`src/rtl/lin_pkg.sv`:
```
// Shared LIN definitions: framed byte width, idle bus value, resolver state encoding
// and the unconditional-frame PIDs carried by slave responses.
package lin_pkg;

    localparam int LIN_BYTE_W = 10;
    localparam logic [LIN_BYTE_W-1:0] LIN_RECESSIVE = {LIN_BYTE_W{1'b1}};

    typedef enum logic {
        ST_IDLE    = 1'b0,
        ST_RESOLVE = 1'b1
    } state_t;

    localparam logic [5:0] UNCOND_FRAME1 = 6'h25;
    localparam logic [5:0] UNCOND_FRAME2 = 6'h26;

endpackage

```
`src/rtl/lin_prio_enc.sv`:
```
// Lowest-set-bit encoder: reports whether any request bit is set and the index of the lowest one.
module lin_prio_enc #(
    parameter int N  = 4,
    parameter int IW = $clog2(N)
) (
    input  logic [N-1:0]  req,
    output logic          found,
    output logic [IW-1:0] idx
);

    // Scan downward so the lowest set bit is the last one written.
    always_comb begin
        found = 1'b0;
        idx   = '0;
        for (int i = N - 1; i >= 0; i--) begin
            if (req[i]) begin
                found = 1'b1;
                idx   = IW'(i);
            end
        end
    end

endmodule

```
`src/rtl/evt_trig_collision_resolver.sv`:
```
// LIN event-triggered frame responder: publishes pending slave responses, detects
// multi-responder collisions and serves the colliding slaves on master resolution slots.
//
// state      | meaning
// ST_IDLE    | answering event-triggered headers from the pending set
// ST_RESOLVE | serving resolve_mask lowest-index first, one slave per sched_req
module evt_trig_collision_resolver
    import lin_pkg::*;
#(
    parameter int NUM_SLAVES = 4,
    parameter int BYTE_W     = LIN_BYTE_W,
    parameter int IDX_W      = $clog2(NUM_SLAVES)
) (
    input  logic                         clk,
    input  logic                         reset,
    input  logic                         evt_req,
    input  logic                         sched_req,
    input  logic [NUM_SLAVES-1:0]        updated,
    input  logic [NUM_SLAVES*BYTE_W-1:0] data_bytes,
    output logic [BYTE_W-1:0]            data_published,
    output logic                         pub_valid,
    output logic                         collision_det,
    output logic                         resolving,
    output logic [IDX_W-1:0]             serve_idx,
    output logic                         evt_busy
);

    state_t                  state;
    logic [NUM_SLAVES-1:0]   pending;
    logic [NUM_SLAVES-1:0]   resolve_mask;
    logic                    drop_pub;

    logic [NUM_SLAVES-1:0]   enc_in;
    logic                    enc_found;
    logic [IDX_W-1:0]        enc_idx;
    logic [NUM_SLAVES-1:0]   sel_onehot;
    logic [NUM_SLAVES-1:0]   mask_next;
    logic [NUM_SLAVES-1:0]   pend_clr;

    logic [BYTE_W-1:0]       slv_byte [NUM_SLAVES];
    logic [BYTE_W-1:0]       and_acc  [NUM_SLAVES+1];
    logic [NUM_SLAVES:0]     seen;
    logic [NUM_SLAVES:0]     multi;

    // One encoder serves both states: pending while idle, the frozen collision set while resolving.
    assign enc_in = (state == ST_RESOLVE) ? resolve_mask : pending;

    lin_prio_enc #(
        .N  (NUM_SLAVES),
        .IW (IDX_W)
    ) u_prio_enc (
        .req   (enc_in),
        .found (enc_found),
        .idx   (enc_idx)
    );

    assign and_acc[0] = {BYTE_W{1'b1}};
    assign seen[0]    = 1'b0;
    assign multi[0]   = 1'b0;

    // Wired-AND of pending bytes and a saturating 0/1/many count of pending slaves.
    for (genvar gi = 0; gi < NUM_SLAVES; gi++) begin : g_slave
        assign slv_byte[gi]    = data_bytes[gi*BYTE_W +: BYTE_W];
        assign and_acc[gi+1]   = pending[gi] ? (and_acc[gi] & slv_byte[gi]) : and_acc[gi];
        assign seen[gi+1]      = seen[gi] | pending[gi];
        assign multi[gi+1]     = multi[gi] | (seen[gi] & pending[gi]);
        assign sel_onehot[gi]  = (enc_idx == IDX_W'(gi));
    end

    assign mask_next = resolve_mask & ~sel_onehot;

    always_comb begin
        pend_clr = '0;
        if (state == ST_IDLE && evt_req && enc_found) begin
            pend_clr = multi[NUM_SLAVES] ? pending : sel_onehot;
        end
    end

    always_ff @(posedge clk) begin
        if (reset) begin
            state          <= ST_IDLE;
            pending        <= '0;
            resolve_mask   <= '0;
            drop_pub       <= 1'b0;
            data_published <= {BYTE_W{1'b1}};
            pub_valid      <= 1'b0;
            collision_det  <= 1'b0;
            resolving      <= 1'b0;
            serve_idx      <= '0;
            evt_busy       <= 1'b0;
        end else begin
            // A fresh update outranks the serve-clear of the same cycle.
            pending       <= (pending & ~pend_clr) | updated;
            pub_valid     <= 1'b0;
            collision_det <= 1'b0;
            evt_busy      <= 1'b0;
            drop_pub      <= 1'b0;
            if (drop_pub) begin
                data_published <= {BYTE_W{1'b1}};
            end
            case (state)
                ST_IDLE: begin
                    if (evt_req) begin
                        if (!enc_found) begin
                            data_published <= {BYTE_W{1'b1}};
                        end else if (!multi[NUM_SLAVES]) begin
                            data_published <= slv_byte[enc_idx];
                            pub_valid      <= 1'b1;
                            serve_idx      <= enc_idx;
                        end else begin
                            data_published <= and_acc[NUM_SLAVES];
                            pub_valid      <= 1'b1;
                            collision_det  <= 1'b1;
                            serve_idx      <= enc_idx;
                            resolve_mask   <= pending;
                            resolving      <= 1'b1;
                            state          <= ST_RESOLVE;
                        end
                    end
                end
                ST_RESOLVE: begin
                    evt_busy <= evt_req;
                    if (sched_req && enc_found) begin
                        data_published <= slv_byte[enc_idx];
                        pub_valid      <= 1'b1;
                        serve_idx      <= enc_idx;
                        resolve_mask   <= mask_next;
                        if (mask_next == '0) begin
                            resolving <= 1'b0;
                            drop_pub  <= 1'b1;
                            state     <= ST_IDLE;
                        end
                    end
                end
            endcase
        end
    end

endmodule

```
`config.mk`:
```
export PLATFORM = asap7
export DESIGN_NAME = evt_trig_collision_resolver
export DESIGN_NICKNAME = d
export VERILOG_FILES = /design/src/rtl/lin_pkg.sv /design/src/rtl/lin_prio_enc.sv /design/src/rtl/evt_trig_collision_resolver.sv
export SDC_FILE = /design/constraint.sdc
export NUM_CORES = 1
export LEC_CHECK = 0
export BUFFER_PORTS_ARGS = -buffer_cell BUFx3_ASAP7_75t_R
export CORE_MARGIN = 1
export CORE_UTILIZATION = 35
export CORNER = TC
export CTS_CLUSTER_DIAMETER = 20
export DETAILED_ROUTE_END_ITERATION = 10
export GPL_ROUTABILITY_DRIVEN = 0
export SYNTH_ARGS = -nofsm -noshare
export SYNTH_HDL_FRONTEND = slang
export SYNTH_SLANG_ARGS = --single-unit
```
`constraint.sdc`:
```
# times in ps, capacitances in fF
create_clock -name clk -period 280 [get_ports clk]
set_input_delay 56 -clock clk [delete_from_list [all_inputs] [get_ports clk]]
set_output_delay 56 -clock clk [all_outputs]
set_load 2 [all_outputs]
```
`asap7_excerpts/config.mk`:
```
# Excerpt of asap7/config.mk
# A value set with ?= is a default, which the design's own settings replace.
export DONT_USE_CELLS          = *x1p*_ASAP7* *xp*_ASAP7*
export DONT_USE_CELLS          += SDF* ICG*
export IO_PLACER_H             ?= M4
export IO_PLACER_V             ?= M5
export PLACE_DENSITY ?= 0.60
export MIN_ROUTING_LAYER       ?= M2
export MIN_CLK_ROUTING_LAYER   ?= M4
export MAX_ROUTING_LAYER       ?= M7
```
`asap7_excerpts/tech.lef`:
```
# Excerpt of asap7/lef/asap7_tech_1x_201209.lef
LAYER M2
  TYPE ROUTING ;
  DIRECTION HORIZONTAL ;
  WIDTH 0.018 ;
  PITCH 0.045 0.036 ;
END M2
LAYER M3
  TYPE ROUTING ;
  DIRECTION VERTICAL ;
  PITCH 0.036 ;
  WIDTH 0.018 ;
END M3
LAYER M4
  TYPE ROUTING ;
  DIRECTION HORIZONTAL ;
  PITCH 0.048 ;
  WIDTH 0.024 ;
END M4
LAYER M5
  TYPE ROUTING ;
  DIRECTION VERTICAL ;
  PITCH 0.048 ;
  WIDTH 0.024 ;
END M5
LAYER M6
  TYPE ROUTING ;
  DIRECTION HORIZONTAL ;
  PITCH 0.064 ;
  WIDTH 0.032 ;
END M6
LAYER M7
  TYPE ROUTING ;
  DIRECTION VERTICAL ;
  PITCH 0.064 ;
  WIDTH 0.032 ;
  TYPE ROUTING ;
  DIRECTION VERTICAL ;
END M7
# Excerpt of asap7/lef/asap7sc7p5t_28_R_1x_220121a.lef
SITE asap7sc7p5t
  CLASS CORE ;
  SIZE 0.054 BY 0.270 ;
END asap7sc7p5t
```
`asap7_excerpts/setRC.tcl`:
```
# Excerpt of asap7/setRC.tcl
# Resistance in kohm and capacitance in fF, per um of wire. Final timing uses extracted values instead.
set_layer_rc -layer M2 -resistance 4.62311E-02 -capacitance 1.84542E-01
set_layer_rc -layer M3 -resistance 3.63251E-02 -capacitance 1.53955E-01
set_layer_rc -layer M4 -resistance 2.03083E-02 -capacitance 1.89434E-01
set_layer_rc -layer M5 -resistance 1.93005E-02 -capacitance 1.71593E-01
set_layer_rc -layer M6 -resistance 1.18619E-02 -capacitance 1.76146E-01
set_layer_rc -layer M7 -resistance 1.25311E-02 -capacitance 1.47030E-01
set_wire_rc -signal -resistance 3.23151E-02 -capacitance 1.73323E-01
set_wire_rc -clock -resistance 5.13971E-02 -capacitance 1.44549E-01
```
`asap7_excerpts/cells.lib`:
```
/* An excerpt, not the whole library; the values are those that the flow read. Cells: for some kinds
   of gate, the type with the most instances after synthesis (run 1). It also covers part of the
   worst setup path after synthesis (run 1). Delay tables are given for some arcs of that path, cut
   to the rows and columns near its slews and loads. Where several tables fit an arc's edges, the
   slowest sets its delay; tables that set no delay on this path are left out. Further tables are
   examples, with their first few index points only. All files have the units and conditions of the
   first. Other cells, attributes and tables are omitted. */
/* asap7/lib/NLDM/asap7sc7p5t_AO_RVT_TT_nldm_211120.lib.gz */
library (asap7sc7p5t_AO_RVT_TT_nldm_211120) {
  delay_model : table_lookup;
  capacitive_load_unit (1,ff);
  leakage_power_unit : "1pW";
  time_unit : "1ps";
  voltage_unit : "1V";
  input_threshold_pct_fall : 50;
  input_threshold_pct_rise : 50;
  nom_temperature : 25;
  nom_voltage : 0.7;
  output_threshold_pct_fall : 50;
  output_threshold_pct_rise : 50;
  slew_lower_threshold_pct_fall : 10;
  slew_lower_threshold_pct_rise : 10;
  slew_upper_threshold_pct_fall : 90;
  slew_upper_threshold_pct_rise : 90;
  operating_conditions (PVT_0P7V_25C) {
    process : 1;
    temperature : 25;
    voltage : 0.7;
  }
  lu_table_template (delay_template_7x7_x1) {
    variable_1 : input_net_transition;
    variable_2 : total_output_net_capacitance;
  }
  cell (AOI21x1_ASAP7_75t_R) {
    area : 0.11664;
    pin (Y) {
      direction : output;
      function : "(!A1 * !B) + (!A2 * !B)";
      timing () {
        related_pin : "B";
        timing_sense : negative_unate;
        timing_type : combinational;
        when : "(A1 * !A2)";
        cell_fall (delay_template_7x7_x1) {
          index_1 ("10, 20, 40");
          index_2 ("2.88, 5.76, 11.52");
          values ( \
            "13.9394, 21.1245, 35.29", \
            "17.3159, 24.5138, 38.6495", \
            "23.159, 31.7754, 45.9512" \
          );
        }
      }
    }
    pin (A1) {
      direction : input;
      capacitance : 1.11252;
    }
    pin (A2) {
      direction : input;
      capacitance : 0.963289;
    }
    pin (B) {
      direction : input;
      capacitance : 1.13437;
    }
  }
}
/* asap7/lib/NLDM/asap7sc7p5t_INVBUF_RVT_TT_nldm_220122.lib.gz */
library (asap7sc7p5t_INVBUF_RVT_TT_nldm_211120) {
  lu_table_template (delay_template_7x7_x1) {
    variable_1 : input_net_transition;
    variable_2 : total_output_net_capacitance;
  }
  cell (BUFx6f_ASAP7_75t_R) {
    area : 0.1458;
    pin (Y) {
      direction : output;
      function : "A";
      timing () {
        related_pin : "A";
        timing_sense : positive_unate;
        timing_type : combinational;
        cell_rise (delay_template_7x7_x1) {
          index_1 ("20, 40, 80, 160");
          index_2 ("5.76, 11.52");
          values ( \
            "22.1322, 26.3731", \
            "27.1907, 31.4782", \
            "34.1041, 38.4662", \
            "43.3018, 47.886" \
          );
        }
      }
    }
    pin (A) {
      direction : input;
      capacitance : 1.20287;
    }
  }
  cell (INVx1_ASAP7_75t_R) {
    area : 0.04374;
    leakage_power () {
      value : 51.1588;
    }
    pin (Y) {
      direction : output;
      function : "!A";
    }
    pin (A) {
      direction : input;
      capacitance : 0.619928;
    }
  }
}
/* asap7/lib/NLDM/asap7sc7p5t_OA_RVT_TT_nldm_211120.lib.gz */
library (asap7sc7p5t_OA_RVT_TT_nldm_211120) {
  lu_table_template (delay_template_7x7_x1) {
    variable_1 : input_net_transition;
    variable_2 : total_output_net_capacitance;
  }
  power_lut_template (power_template_7x7_x1) {
    variable_1 : input_transition_time;
    variable_2 : total_output_net_capacitance;
  }
  cell (OA211x2_ASAP7_75t_R) {
    area : 0.11664;
    leakage_power () {
      value : 158.446;
    }
    pin (Y) {
      direction : output;
      function : "(A1 * B * C) + (A2 * B * C)";
      timing () {
        related_pin : "A1";
        timing_sense : positive_unate;
        timing_type : combinational;
        cell_fall (delay_template_7x7_x1) {
          index_1 ("20, 40");
          index_2 ("1.44, 2.88");
          values ( \
            "35.2463, 39.199", \
            "40.2139, 44.1153" \
          );
        }
      }
      internal_power () {
        related_pin : "C";
        when : "(!A1 * A2 * B)";
        rise_power (power_template_7x7_x1) {
          index_1 ("5, 10, 20");
          index_2 ("1.44, 2.88");
          values ( \
            "0.182451, 0.188444", \
            "0.18054, 0.186668", \
            "0.179179, 0.184837" \
          );
        }
      }
    }
    pin (A1) {
      direction : input;
      capacitance : 0.488092;
    }
    pin (A2) {
      direction : input;
      capacitance : 0.516908;
    }
    pin (B) {
      direction : input;
      capacitance : 0.393812;
    }
    pin (C) {
      direction : input;
      capacitance : 0.404454;
    }
  }
}
/* asap7/lib/NLDM/asap7sc7p5t_SEQ_RVT_TT_nldm_220123.lib */
library (asap7sc7p5t_SEQ_RVT_TT_nldm_220123) {
  lu_table_template (delay_template_7x7) {
    variable_1 : input_net_transition;
    variable_2 : total_output_net_capacitance;
  }
  cell (DFFHQNx1_ASAP7_75t_R) {
    area : 0.2916;
    pin (QN) {
      direction : output;
      function : "IQN";
      timing () {
        related_pin : "CLK";
        timing_sense : non_unate;
        timing_type : rising_edge;
        cell_rise (delay_template_7x7) {
          index_1 ("5, 10");
          index_2 ("2.88, 5.76");
          values ( \
            "59.6949, 73.0025", \
            "61.4278, 74.7336" \
          );
        }
      }
    }
    pin (CLK) {
      direction : input;
      capacitance : 0.474736;
    }
    pin (D) {
      direction : input;
      capacitance : 0.558822;
    }
    ff (IQN,IQNN) {
      clocked_on : "CLK";
      next_state : "!D";
    }
  }
}
/* asap7/lib/NLDM/asap7sc7p5t_SIMPLE_RVT_TT_nldm_211120.lib.gz */
library (asap7sc7p5t_SIMPLE_RVT_TT_nldm_211120) {
  lu_table_template (delay_template_7x7_x1) {
    variable_1 : input_net_transition;
    variable_2 : total_output_net_capacitance;
  }
  power_lut_template (power_template_7x7_x1) {
    variable_1 : input_transition_time;
    variable_2 : total_output_net_capacitance;
  }
  cell (AND3x1_ASAP7_75t_R) {
    area : 0.08748;
    pin (Y) {
      direction : output;
      function : "(A * B * C)";
      timing () {
        related_pin : "B";
        timing_sense : positive_unate;
        timing_type : combinational;
        cell_rise (delay_template_7x7_x1) {
          index_1 ("10, 20, 40");
          index_2 ("0.72, 1.44");
          values ( \
            "24.1001, 27.8392", \
            "26.3619, 30.0796", \
            "30.2558, 34.1009" \
          );
        }
      }
    }
    pin (A) {
      direction : input;
      capacitance : 0.589755;
    }
    pin (B) {
      direction : input;
      capacitance : 0.553015;
    }
    pin (C) {
      direction : input;
      capacitance : 0.55229;
    }
  }
  cell (OR3x1_ASAP7_75t_R) {
    area : 0.08748;
    leakage_power () {
      value : 98.7865;
    }
    pin (Y) {
      direction : output;
      function : "(A) + (B) + (C)";
      internal_power () {
        related_pin : "C";
        rise_power (power_template_7x7_x1) {
          index_1 ("5, 10, 20");
          index_2 ("0.72, 1.44");
          values ( \
            "0.0965984, 0.10064", \
            "0.0930368, 0.0970033", \
            "0.0893297, 0.0924312" \
          );
        }
      }
    }
    pin (A) {
      direction : input;
      capacitance : 0.591509;
    }
    pin (B) {
      direction : input;
      capacitance : 0.553062;
    }
    pin (C) {
      direction : input;
      capacitance : 0.553348;
    }
  }
}
```
* Yosys cells after proc, flatten, opt, wreduce, memory -nomap -nowiden
Cells that the tools add are included.
** Operators by class
- Magnitude comparators :: 1
- Equal/unequal tests :: 8
- Mux-type cells :: 50
- Bitwise gates (word level) :: 18
- Reduce and logical (&&, ||, !) cells :: 11
** Operators with widths (count)
- $mux 10 :: 11
- $and 10x10->10 :: 3
- $mux 4 :: 7
- $bmux 10 s2 :: 1
- $pmux 10 s2 :: 1
- $mux 1 :: 18
- $mux 2 :: 7
- $and 4x4->4 :: 2
- $not 4->4 :: 2
- $pmux 4 s2 :: 1
- $ne 2x2->1 const B :: 3
- $pmux 1 s2 :: 3
- $reduce_and 5->1 :: 1
- $eq 2x2->1 const B :: 2
- $logic_not 4->1 :: 1
- $ne 2x1->1 const B :: 2
- $or 1x1->1 :: 4
- $or 4x4->4 :: 1
- $pmux 2 s2 :: 1
- $reduce_and 4->1 :: 1
- $reduce_or 2->1 :: 2
- $and 1x1->1 :: 3
- $ge 3x3->1 const B :: 1
- $logic_and 1x1->1 :: 3
- 6 further kinds :: 7
** Word-level totals
- Register bits after elaboration :: 26
- Input bits :: 48
- Output and inout bits :: 16

* Depth between registers and ports, before layout
Gate-level depths: netlist (run 1).
- Depth after elaboration :: 13
- Depth in mapped cells :: 7
- Mapped depth without buffers :: 5

* By module
A second synthesis (run 1) with hierarchy kept.
** Unflattened totals
- Cell total of the unflattened synthesis :: 278
- Area total of the unflattened synthesis :: 32.018 um2
** Modules (own cells, without submodules)
- evt_trig_collision_resolver :: times used 1, cells each 272, area each 31.464 um2, seq. area each 7.582 um2
- lin_prio_enc :: times used 1, cells each 6, area each 0.554 um2, seq. area each 0.000 um2

* Worst setup path before layout (run 1)
No wires, ideal clock.
- Kind :: flip-flop to flip-flop
- From :: register state
- To :: register data_published[0]
- Arrival :: 263.8 ps
- Data required time :: 260.3 ps
- Setup slack :: -3.6 ps
- Cell stages (with the launch flop) :: 7
- Period minus slack after synthesis :: 283.6 ps
- Path through :: DFFHQNx1 > BUFx6f > AND3x1 > AOI21x1 > OA211x2 > AOI22x1 > OA221x2
** On the way
- Word-level cells in the longest chain between the ends :: 13
- Elaborated cells on any way between the ends :: 20
- Those cells by class :: mux (17); bitwise (2); reduce/logical (1)
** Ends and longest elaborated chain
- start, declared :: RTL line evt_trig_collision_resolver.sv:28 : state_t state;
- start signal, assigned :: RTL line evt_trig_collision_resolver.sv:81 : state <= ST_IDLE;
- start signal, assigned :: RTL line evt_trig_collision_resolver.sv:117 : state <= ST_RESOLVE;
- start signal, assigned :: RTL line evt_trig_collision_resolver.sv:131 : state <= ST_IDLE;
- $mux 4 :: RTL line evt_trig_collision_resolver.sv:46 : assign enc_in = (state == ST_RESOLVE) ? resolve_mask : pending;
- $mux 2 (4 in series) :: RTL line lin_prio_enc.sv:16 : if (req[i]) begin
- $not 2->3 (implied by the code) :: RTL line evt_trig_collision_resolver.sv:107, evt_trig_collision_resolver.sv:124
- $bmux 10 s2 :: RTL line evt_trig_collision_resolver.sv:107, evt_trig_collision_resolver.sv:124
- $mux 10 (implied by the code) (2 in series) :: RTL line evt_trig_collision_resolver.sv:107, evt_trig_collision_resolver.sv:124
- $mux 10 :: RTL line evt_trig_collision_resolver.sv:106 : end else if (!multi[NUM_SLAVES]) begin
- $mux 10 :: RTL line evt_trig_collision_resolver.sv:104 : if (!enc_found) begin
- $mux 10 :: RTL line evt_trig_collision_resolver.sv:103 : if (evt_req) begin
- $pmux 10 s2 * :: RTL line evt_trig_collision_resolver.sv:101 : case (state)
- end signal, assigned :: RTL line evt_trig_collision_resolver.sv:105 : data_published <= {BYTE_W{1'b1}};
- end signal, assigned :: RTL line evt_trig_collision_resolver.sv:107 : data_published <= slv_byte[enc_idx];
- end signal, assigned :: RTL line evt_trig_collision_resolver.sv:111 : data_published <= and_acc[NUM_SLAVES];
- end, declared :: RTL line evt_trig_collision_resolver.sv:20 : output logic [BYTE_W-1:0] data_published,
Mark *: on every way between the ends. The rest lies on a longest branch, timed or not. The select of a mux whose other input is x is not followed.
A chain may end at the register's enable or synchronous reset.

* Worst setup path after layout (run 1)
- From :: register state
- To :: register resolve_mask[0]
** On the way
- Word-level cells in the longest chain between the ends :: 10
- Elaborated cells on any way between the ends :: 21
- Those cells by class :: eq/ne (4); mux (11); bitwise (3); reduce/logical (3)
** Ends and longest elaborated chain
- $mux 4 :: RTL line evt_trig_collision_resolver.sv:46
- $mux 2 (4 in series) :: RTL line lin_prio_enc.sv:16
- $logic_not 2->1 :: RTL line evt_trig_collision_resolver.sv:67 : assign sel_onehot[gi] = (enc_idx == IDX_W'(gi));
- $not 4->4 :: RTL line evt_trig_collision_resolver.sv:70 : assign mask_next = resolve_mask & ~sel_onehot;
- $and 4x4->4 :: RTL line evt_trig_collision_resolver.sv:70
- $mux 4 :: RTL line evt_trig_collision_resolver.sv:123 : if (sched_req && enc_found) begin
- $pmux 4 s2 :: RTL line evt_trig_collision_resolver.sv:101
- end signal, assigned :: RTL line evt_trig_collision_resolver.sv:115 : resolve_mask <= pending;
- end signal, assigned :: RTL line evt_trig_collision_resolver.sv:127 : resolve_mask <= mask_next;
- end, declared :: RTL line evt_trig_collision_resolver.sv:30 : logic [NUM_SLAVES-1:0] resolve_mask;
Parallel ways exist; a longest one is shown, timed or not. The select of a mux whose other input is x is not followed.

* Cells and area after synthesis (run 1), for the excerpt's cell types
** Instances and area
- OA211x2 :: count 55, area of all instances 6.415 um2
- INVx1 :: count 46, area of all instances 2.012 um2
- OR3x1 :: count 29, area of all instances 2.537 um2
- DFFHQNx1 :: count 26, area of all instances 7.582 um2
- AOI21x1 :: count 15, area of all instances 1.750 um2
- BUFx6f :: count 3, area of all instances 0.437 um2
- AND3x1 :: count 3, area of all instances 0.262 um2
- other types (19) :: count 122, area of all instances 13.486 um2
- total :: count 299, area of all instances 34.482 um2

* Slew, load and delay along the worst setup path after synthesis (run 1)
No wires, ideal clock.
** Launch
- Kind :: flip-flop to flip-flop
- Launch clock arrival :: 0.0 ps
** Arcs
- DFFHQNx1 :: timing arc CLK to QN, edges rise to rise, slew at the input 0.0 ps, load capacitance 3.87 fF, arc delay 62.5 ps, output arrival 62.5 ps
- BUFx6f :: timing arc A to Y, edges rise to rise, slew at the input 45.3 ps, load capacitance 7.25 fF, arc delay 29.2 ps, output arrival 91.7 ps
- AND3x1 :: timing arc B to Y, edges rise to rise, slew at the input 16.0 ps, load capacitance 1.13 fF, arc delay 27.6 ps, output arrival 119.3 ps
- AOI21x1 :: timing arc B to Y, edges rise to fall, slew at the input 17.1 ps, load capacitance 4.39 fF, arc delay 20.1 ps, output arrival 139.4 ps
- OA211x2 :: timing arc A1 to Y, edges fall to fall, slew at the input 36.5 ps, load capacitance 2.71 fF, arc delay 42.8 ps, output arrival 182.3 ps
- AOI22x1 :: timing arc A1 to Y, edges fall to rise, slew at the input 20.0 ps, load capacitance 9.14 fF, arc delay 49.4 ps, output arrival 231.7 ps
- OA221x2 :: timing arc B2 to Y, edges rise to rise, slew at the input 87.8 ps, load capacitance 0.56 fF, arc delay 32.2 ps, output arrival 263.8 ps
** At the end point
- Arrival :: 263.8 ps
- Data required time :: 260.3 ps
- Setup slack :: -3.6 ps

==> flow_summary.yaml, run 1 <==
timing:
  slew_headroom_pct: 71.41
  finalCritPeriodShare_pct: 97.84
  finalCriticalPeriod_ps: 274.0
  holdWs_ps: 10.20
  rsz0062_at_grt: "yes"
  setup_violations: 0
  worst_pin_slew_ps: 91.50
  clock_skew_ps: 5.307
  final_hold_viol_count: 0
  max_freq_mhz: 3650
  final_max_slew_viol_count: 0
power_and_ir_drop:
  clkPwrFrac_pct: 12.6
  intPower_uw: 254.0
  p_sw_uw: 147.7
  comb_power_share_pct: 54.4
  leakagePower_uw: 0.04017
  pwr-share-seq_pct: 33.0
  power.total_uw: 401.8
  power.density_mw_per_mm2: 9167
  irDropWorstVdd_mv: 2.110
  swShare_pct: 36.76
synthesis:
  yosys.area.top_type: "DFFHQNx1"
  synth-warning-count: 1
  ys_types: 26
  synth-seq-cells: 26
  syn-cell-area_um2: 34.48
  synth_area_per_cell_um2: 0.1153
  ys_top_cells_by_area: "DFFHQNx1 22%, OA211x2 19%, OR3x1 7.4%, OA221x2 6.8%, INVx1 5.8%"
  postSynthCellCount: 299
  synth_top_area_share_pct: 21.99
  syn_nets: 347
  seq_area_frac_synth_pct: 21.99
placed_design:
  placedCellCount: 440
  port_buffers: 63
  dp_hpwl_um: 750.7
final_layout:
  final_common_cell: "BUFx3"
  layout.nets: 426
  antenna_cells: 0
  mostFrequentLayoutCells: "92 x BUFx3, 55 x OA211x2, 46 x INVx1"
  finalNonFillerCells: 449
  synthToLayoutAreaGrowth_pct: 27.10
  drive_gt1_share_pct: 56.23
grt:
  gr-usage-m2_pct: 20.83
  grt_use_m4_pct: 1.619
  grt_pass1_vias: 3147
  m3_usage_pct: 17.47
  grt_pass1_wl_um: 1550
  grt-busiest-layer: "M2"
  grtUsageTotal_pct: 8.710
  grt_max_degree: 26
  grt_overflow: 0
detailed_routing:
  vias_per_cell: 7.463
  m2_length_um: 398
  vias: 3351
  m4WireLength_um: 107
  wl_m3_um: 466
  drc_errors: 0
  routed_wl_um: 1013
  ant_nets: 0
  drt-wirelength-per-cell_um: 2.256
  drtPass1Iterations: 4
  drt-initial-drc-count: 115
floorplanning:
  coreArea_um2: 96.05
  dieHeight_um: 11.93
  dieArea_um2: 142.2
  fp.dieW_um: 11.93
  initial_core_util_pct: 35.90
  io_pins: 64
  placementRows: 36
cts:
  root_buffer: "BUFx2"
  htreeDepth: 1
  clockBufferDepth: 2
  cts_hold_buffers: 0
  cts_tree: "done"
  cts_buffers: 3
  clock_latency_ps: 54
  path_clk_slew_ps: 51
  cts_sinks: 26
worst_setup_path:
  critPathSlowestCell: "DFFHQNx1"
  end_kind: "register"
  slowest_delay_ps: 70
  crit_chain: "BUFx6f, AND3x1, AOI21x1, BUFx6f, OA211x2, OR3x1, OAI21x1"
  start_kind: "register"
  path_common_cell: "BUFx6f"
  cp_data_required_time_ps: 320
  criticalPathCategory: "reg2reg"
  arrival_ps: 314
  path_max_fanout: 7
run:
  maxCapViolCount: 0
status:
  status: "finished, final reports clean"
hold_path:
  worst_hold_path_type: "in2reg"
registers in the layout (all words and copies together), names as in the netlist, 2 cells and up:
name / count
data_published: 10
pending: 4
resolve_mask: 4
serve_idx: 2
through the flow:
stage | setup TNS (ps) | worst slack (ps) | utilization [%] | cell area (um2)
2_1_floorplan | -30.76 | -3.270 | - | 34.48
3_3_place_gp | 0 | 8.311 | 44.85 | 43.08
3_5_place_dp | 0 | 5.648 | 44.85 | 43.08
4_1_cts | 0 | 2.709 | 45.16 | 43.38
5_1_grt | -4.144 | -0.9129 | 45.63 | 43.83
6_report | 0 | 6.037 | 45.63 | 43.83
cell usage after synthesis, drive strengths merged:
| cell | instances |
|---|---|
| OA21 | 11 |
| AND3 | 3 |
| NOR3 | 1 |
| INV | 48 |
| OA221 | 10 |
| OAI21 | 6 |
| AO32 | 4 |
| AND2 | 7 |
| OA211 | 55 |
| AOI22 | 2 |
| AO21 | 10 |
| AOI21 | 15 |
| NAND2 | 8 |
| BUF | 25 |
| NAND3 | 1 |
| NOR2 | 4 |
| OR4 | 11 |
| OR3 | 29 |
| OR2 | 10 |
| DFFHQN | 26 |
| OA22 | 13 |
worst max-delay path: cells and delay by family, from the launching register on:
family / cells / cell delay [ps]
AO/OA/AOI/OAI: 3 / 71
buffers and inverters: 2 / 55
flip-flops: 1 / 70
AND/OR/NAND/NOR: 2 / 63
routing by layer:
metal  vias up  share of wire, %
M6           0                 0
M3         241                46
M7           -                 0
M1        1259                 -
M5           0               3.9
M2        1811                39
M4          40                11
repair_timing:
action,4_1_cts,5_1_grt
setup buffers,0,4
setup endpoints to repair,0,12
gates resized for setup,0,2
power groups by stage:
| stage | Sequential, uW | Clock (uW) | Combinational (uW) |
|---|---|---|---|
| after floorplan | 137 | 0 | 152 |
| after global placement | 138 | 0 | 213 |
| after detailed placement | 138 | 0 | 213 |
| after CTS | 133 | 51.7 | 213 |
| after global routing | 133 | 54.2 | 227 |
| final | 133 | 50.6 | 219 |
logic make-up after synthesis:
group | count (synthesis) | synth area share [%]
AND/OR/NAND/NOR | 74 | 19.66
flip-flops | 26 | 21.99
buffers and inverters | 73 | 12.39
AO/OA/AOI/OAI | 126 | 45.96
path summary, 6_finish.rpt:
kind                                   from                            to  slack (ps)  cells after the start
hold reg to reg   serve_idx[1]$_SDFFE_PP0P_     serve_idx[1]$_SDFFE_PP0P_          74                      2
hold / removal                   updated[2]         pending[2]$_SDFF_PP0_          10                      3
setup / recovery           state$_SDFF_PP0_  resolve_mask[0]$_SDFFE_PP0P_           6                      7
setup reg to reg           state$_SDFF_PP0_  resolve_mask[0]$_SDFFE_PP0P_           6                      7
layout make-up:
class	count	area (um2)
inverter	48	2.143
timing repair buffer	99	9.069
tap	72	2.100
clock inverter	1	0.07290
fill	497	52.23
multi-input combinational	200	22.63
clock buffer	3	0.2187
sequential	26	7.596
(Power assumes the default switching activity.)
==> run 2: changes to the inputs <==
- ABC_AREA: unset -> 1
- REMOVE_ABC_BUFFERS: unset -> 1
- SLEW_MARGIN: unset -> 30
==> run 2 against run 1 <==
  * Combinational power rose by 42%
  * Clock power is 16% higher
  * Sequential share of layout area down 3.3 points
  * Register-to-register slack worse by 23 ps
  * Sequential cell count stayed put
  * Total power grew 26%
  * Worst hold slack gained 4.6 ps
  * Synthesized cell count up 25%
  * Core utilization increased by 2.0 points
  * Maximum frequency fell by 7.6%
  * Largest power group unchanged
  * The run now ends with setup timing unresolved
  * Wire length rose by 3.8%
  * Highest routed layer unchanged
==> flow_summary.yaml, run 2 <==
status:
  status: "complete, but fails checks"
  violations: "setup timing"
detailed_routing:
  vias: 3579
  drc_errors: 0
  ant_nets: 0
  drt-wirelength-per-cell_um: 1.895
  routed_wl_um: 1052
  vias_per_cell: 6.449
  drtPass1Iterations: 3
  drt-initial-drc-count: 35
power_and_ir_drop:
  clkPwrFrac_pct: 11.5
  leakagePower_uw: 0.04836
  pwr-share-seq_pct: 27.0
  intPower_uw: 287.9
  p_sw_uw: 220.1
  comb_power_share_pct: 61.5
  power.density_mw_per_mm2: 9425
  swShare_pct: 43.33
  irDropWorstVdd_mv: 3.122
cts:
  path_clk_slew_ps: 30
  clockBufferDepth: 2
  root_buffer: "BUFx4"
  htreeDepth: 1
  clock_latency_ps: 56
  cts_buffers: 3
  cts_hold_buffers: 0
  cts_tree: "done"
  cts_sinks: 26
final_layout:
  final_util_pct: 47.64
  final_common_cell: "BUFx3"
  fillers: 638
  mostFrequentLayoutCells: "104 x BUFx3, 75 x AOI21x1, 71 x INVx1"
  fin_area_um2: 53.90
  antenna_cells: 0
  top_regs: "data_published x10, pending x4, resolve_mask x4"
  seqCellArea_um2: 7.582
  largest_register_ffs: 10
  regMostFlops: "data_published"
  multi_input_area_um2: 28.14
  drive_gt1_share_pct: 36.06
  synthToLayoutAreaGrowth_pct: 32.56
  layout.nets: 526
synthesis:
  synth_area_per_cell_um2: 0.1090
  ys_top_cells_by_count: "75 x AOI21x1, 74 x INVx1, 38 x OAI21x1"
  synth_top_area_share_pct: 21.51
  synth_most_common_cell: "AOI21x1"
  yosys.area.top_type: "AOI21x1"
  seq_area_frac_synth_pct: 18.64
  synth-seq-cells: 26
  postSynthCellCount: 373
  async_flop_share_pct: 0
  ys_types: 28
  syn-cell-area_um2: 40.66
  synth_flop_cell: "DFFHQNx1"
  ys_top_cells_by_area: "AOI21x1 22%, DFFHQNx1 19%, OAI21x1 11%, INVx1 8.0%, NAND2x1 7.3%"
  synth-warning-count: 1
floorplanning:
  dieArea_um2: 163.3
  initial_core_util_pct: 35.94
  placementRows: 39
  fp.dieW_um: 12.78
  io_pins: 64
  dieHeight_um: 12.78
  coreArea_um2: 113.2
worst_setup_path:
  r2r_start: "state$_SDFF_PP0_"
  arrival_ps: 340
  startpoint: "state$_SDFF_PP0_"
  path_max_fanout: 7
  rrSetupSlack_ps: -17
  start_kind: "register"
  end_kind: "register"
  cp_data_required_time_ps: 324
  criticalPathCategory: "reg2reg"
timing:
  slew_headroom_pct: 65.85
  fin_ws_ps: -16.64
  tns_ps: -266.6
  setup_violations: 22
  finalCriticalPeriod_ps: 296.6
  final_hold_viol_count: 0
  rsz0062_at_grt: "yes"
  finalCritPeriodShare_pct: 105.9
  max_freq_mhz: 3371
  worst_pin_slew_ps: 109.3
  final_max_slew_viol_count: 0
  clock_skew_ps: 3.241
hold_path:
  worst_hold_path_type: "in2reg"
  hold_start: "reset"
placed_design:
  dp_hpwl_um: 827.3
  postPlaceCellArea_um2: 51.88
  port_buffers: 63
grt:
  grt_max_degree: 16
  grt_pass1_vias: 3577
  grtUsageTotal_pct: 8.062
  grt_pass1_wl_um: 1686
  grt_overflow: 0
run:
  maxCapViolCount: 0
## run 2: through the flow
stage | instances | hold WS, ps | total power (uW) | setup slack [ps]
2_1_floorplan | 349 | 50.71 | 339.8 | -183.0
3_3_place_gp | 545 | 53.96 | 435.2 | -15.30
3_5_place_dp | 545 | 53.60 | 437.5 | -17.99
4_1_cts | 555 | 14.54 | 507.9 | -13.18
5_1_grt | 555 | 13.42 | 526.8 | -25.00
6_report | 555 | 14.78 | 508.0 | -16.64
## run 2: final cells by class
cell class,count,share of cell area (%)
Tap cell,78,4.220
Multi-Input combinational cell,246,52.20
Clock buffer,3,0.5680
Inverter,77,6.519
Timing Repair Buffer,124,22.29
Sequential cell,26,14.07
Clock inverter,1,0.1352
## run 2: kinds of logic after synthesis
logic type	share of synthesized area [%]
flip-flops	18.64
AND/OR/NAND/NOR	19.36
buffers and inverters	13.48
AO/OA/AOI/OAI	48.51
## run 2: final timing paths
path	cells past startpoint	endpoint
max reg2reg	12	data_published[3]$_SDFF_PP1_
min reg2reg	1	serve_idx[1]$_SDFFE_PP0P_
max	12	data_published[3]$_SDFF_PP1_
min	2	resolve_mask[3]$_SDFFE_PP0P_
## run 2: timing repair
action                     4_1_cts  5_1_grt
setup endpoints to repair       22       22
setup buffers                    3        0
pin swaps                       35       16
hold endpoints to repair         0        0
gates cloned                     3        0
resized for setup               21        5
## run 2: critical path: stages, from the launching register on
cell,delay [ps]
DFFHQNx1,57
BUFx6f,27
BUFx6f,21
NAND2x2,13
AND2x4,22
BUFx6f,16
OAI21x1,20
BUFx6f,29
AOI21x1,14
OAI21x1,16
NAND2x1,18
AOI21x1,13
AOI21x1,15
## run 2: metal layers
layer  wire (um)  vias up  global-route usage (%)
M7             0        -                       0
M2           376     1903                   17.41
M5            44        0                   2.307
M6             0        0                       0
M1             -     1440                       -
M4            91       44                   1.506
M3           539      192                   17.64
## run 2: power by group through the flow
stage	Clock, uW	Sequential, uW	Combinational, uW
after global placement	0	142	293
after CTS	58.7	137	312
final	58.6	137	312
after floorplan	0	143	196
after global routing	61.6	138	327
after detailed placement	0	142	296
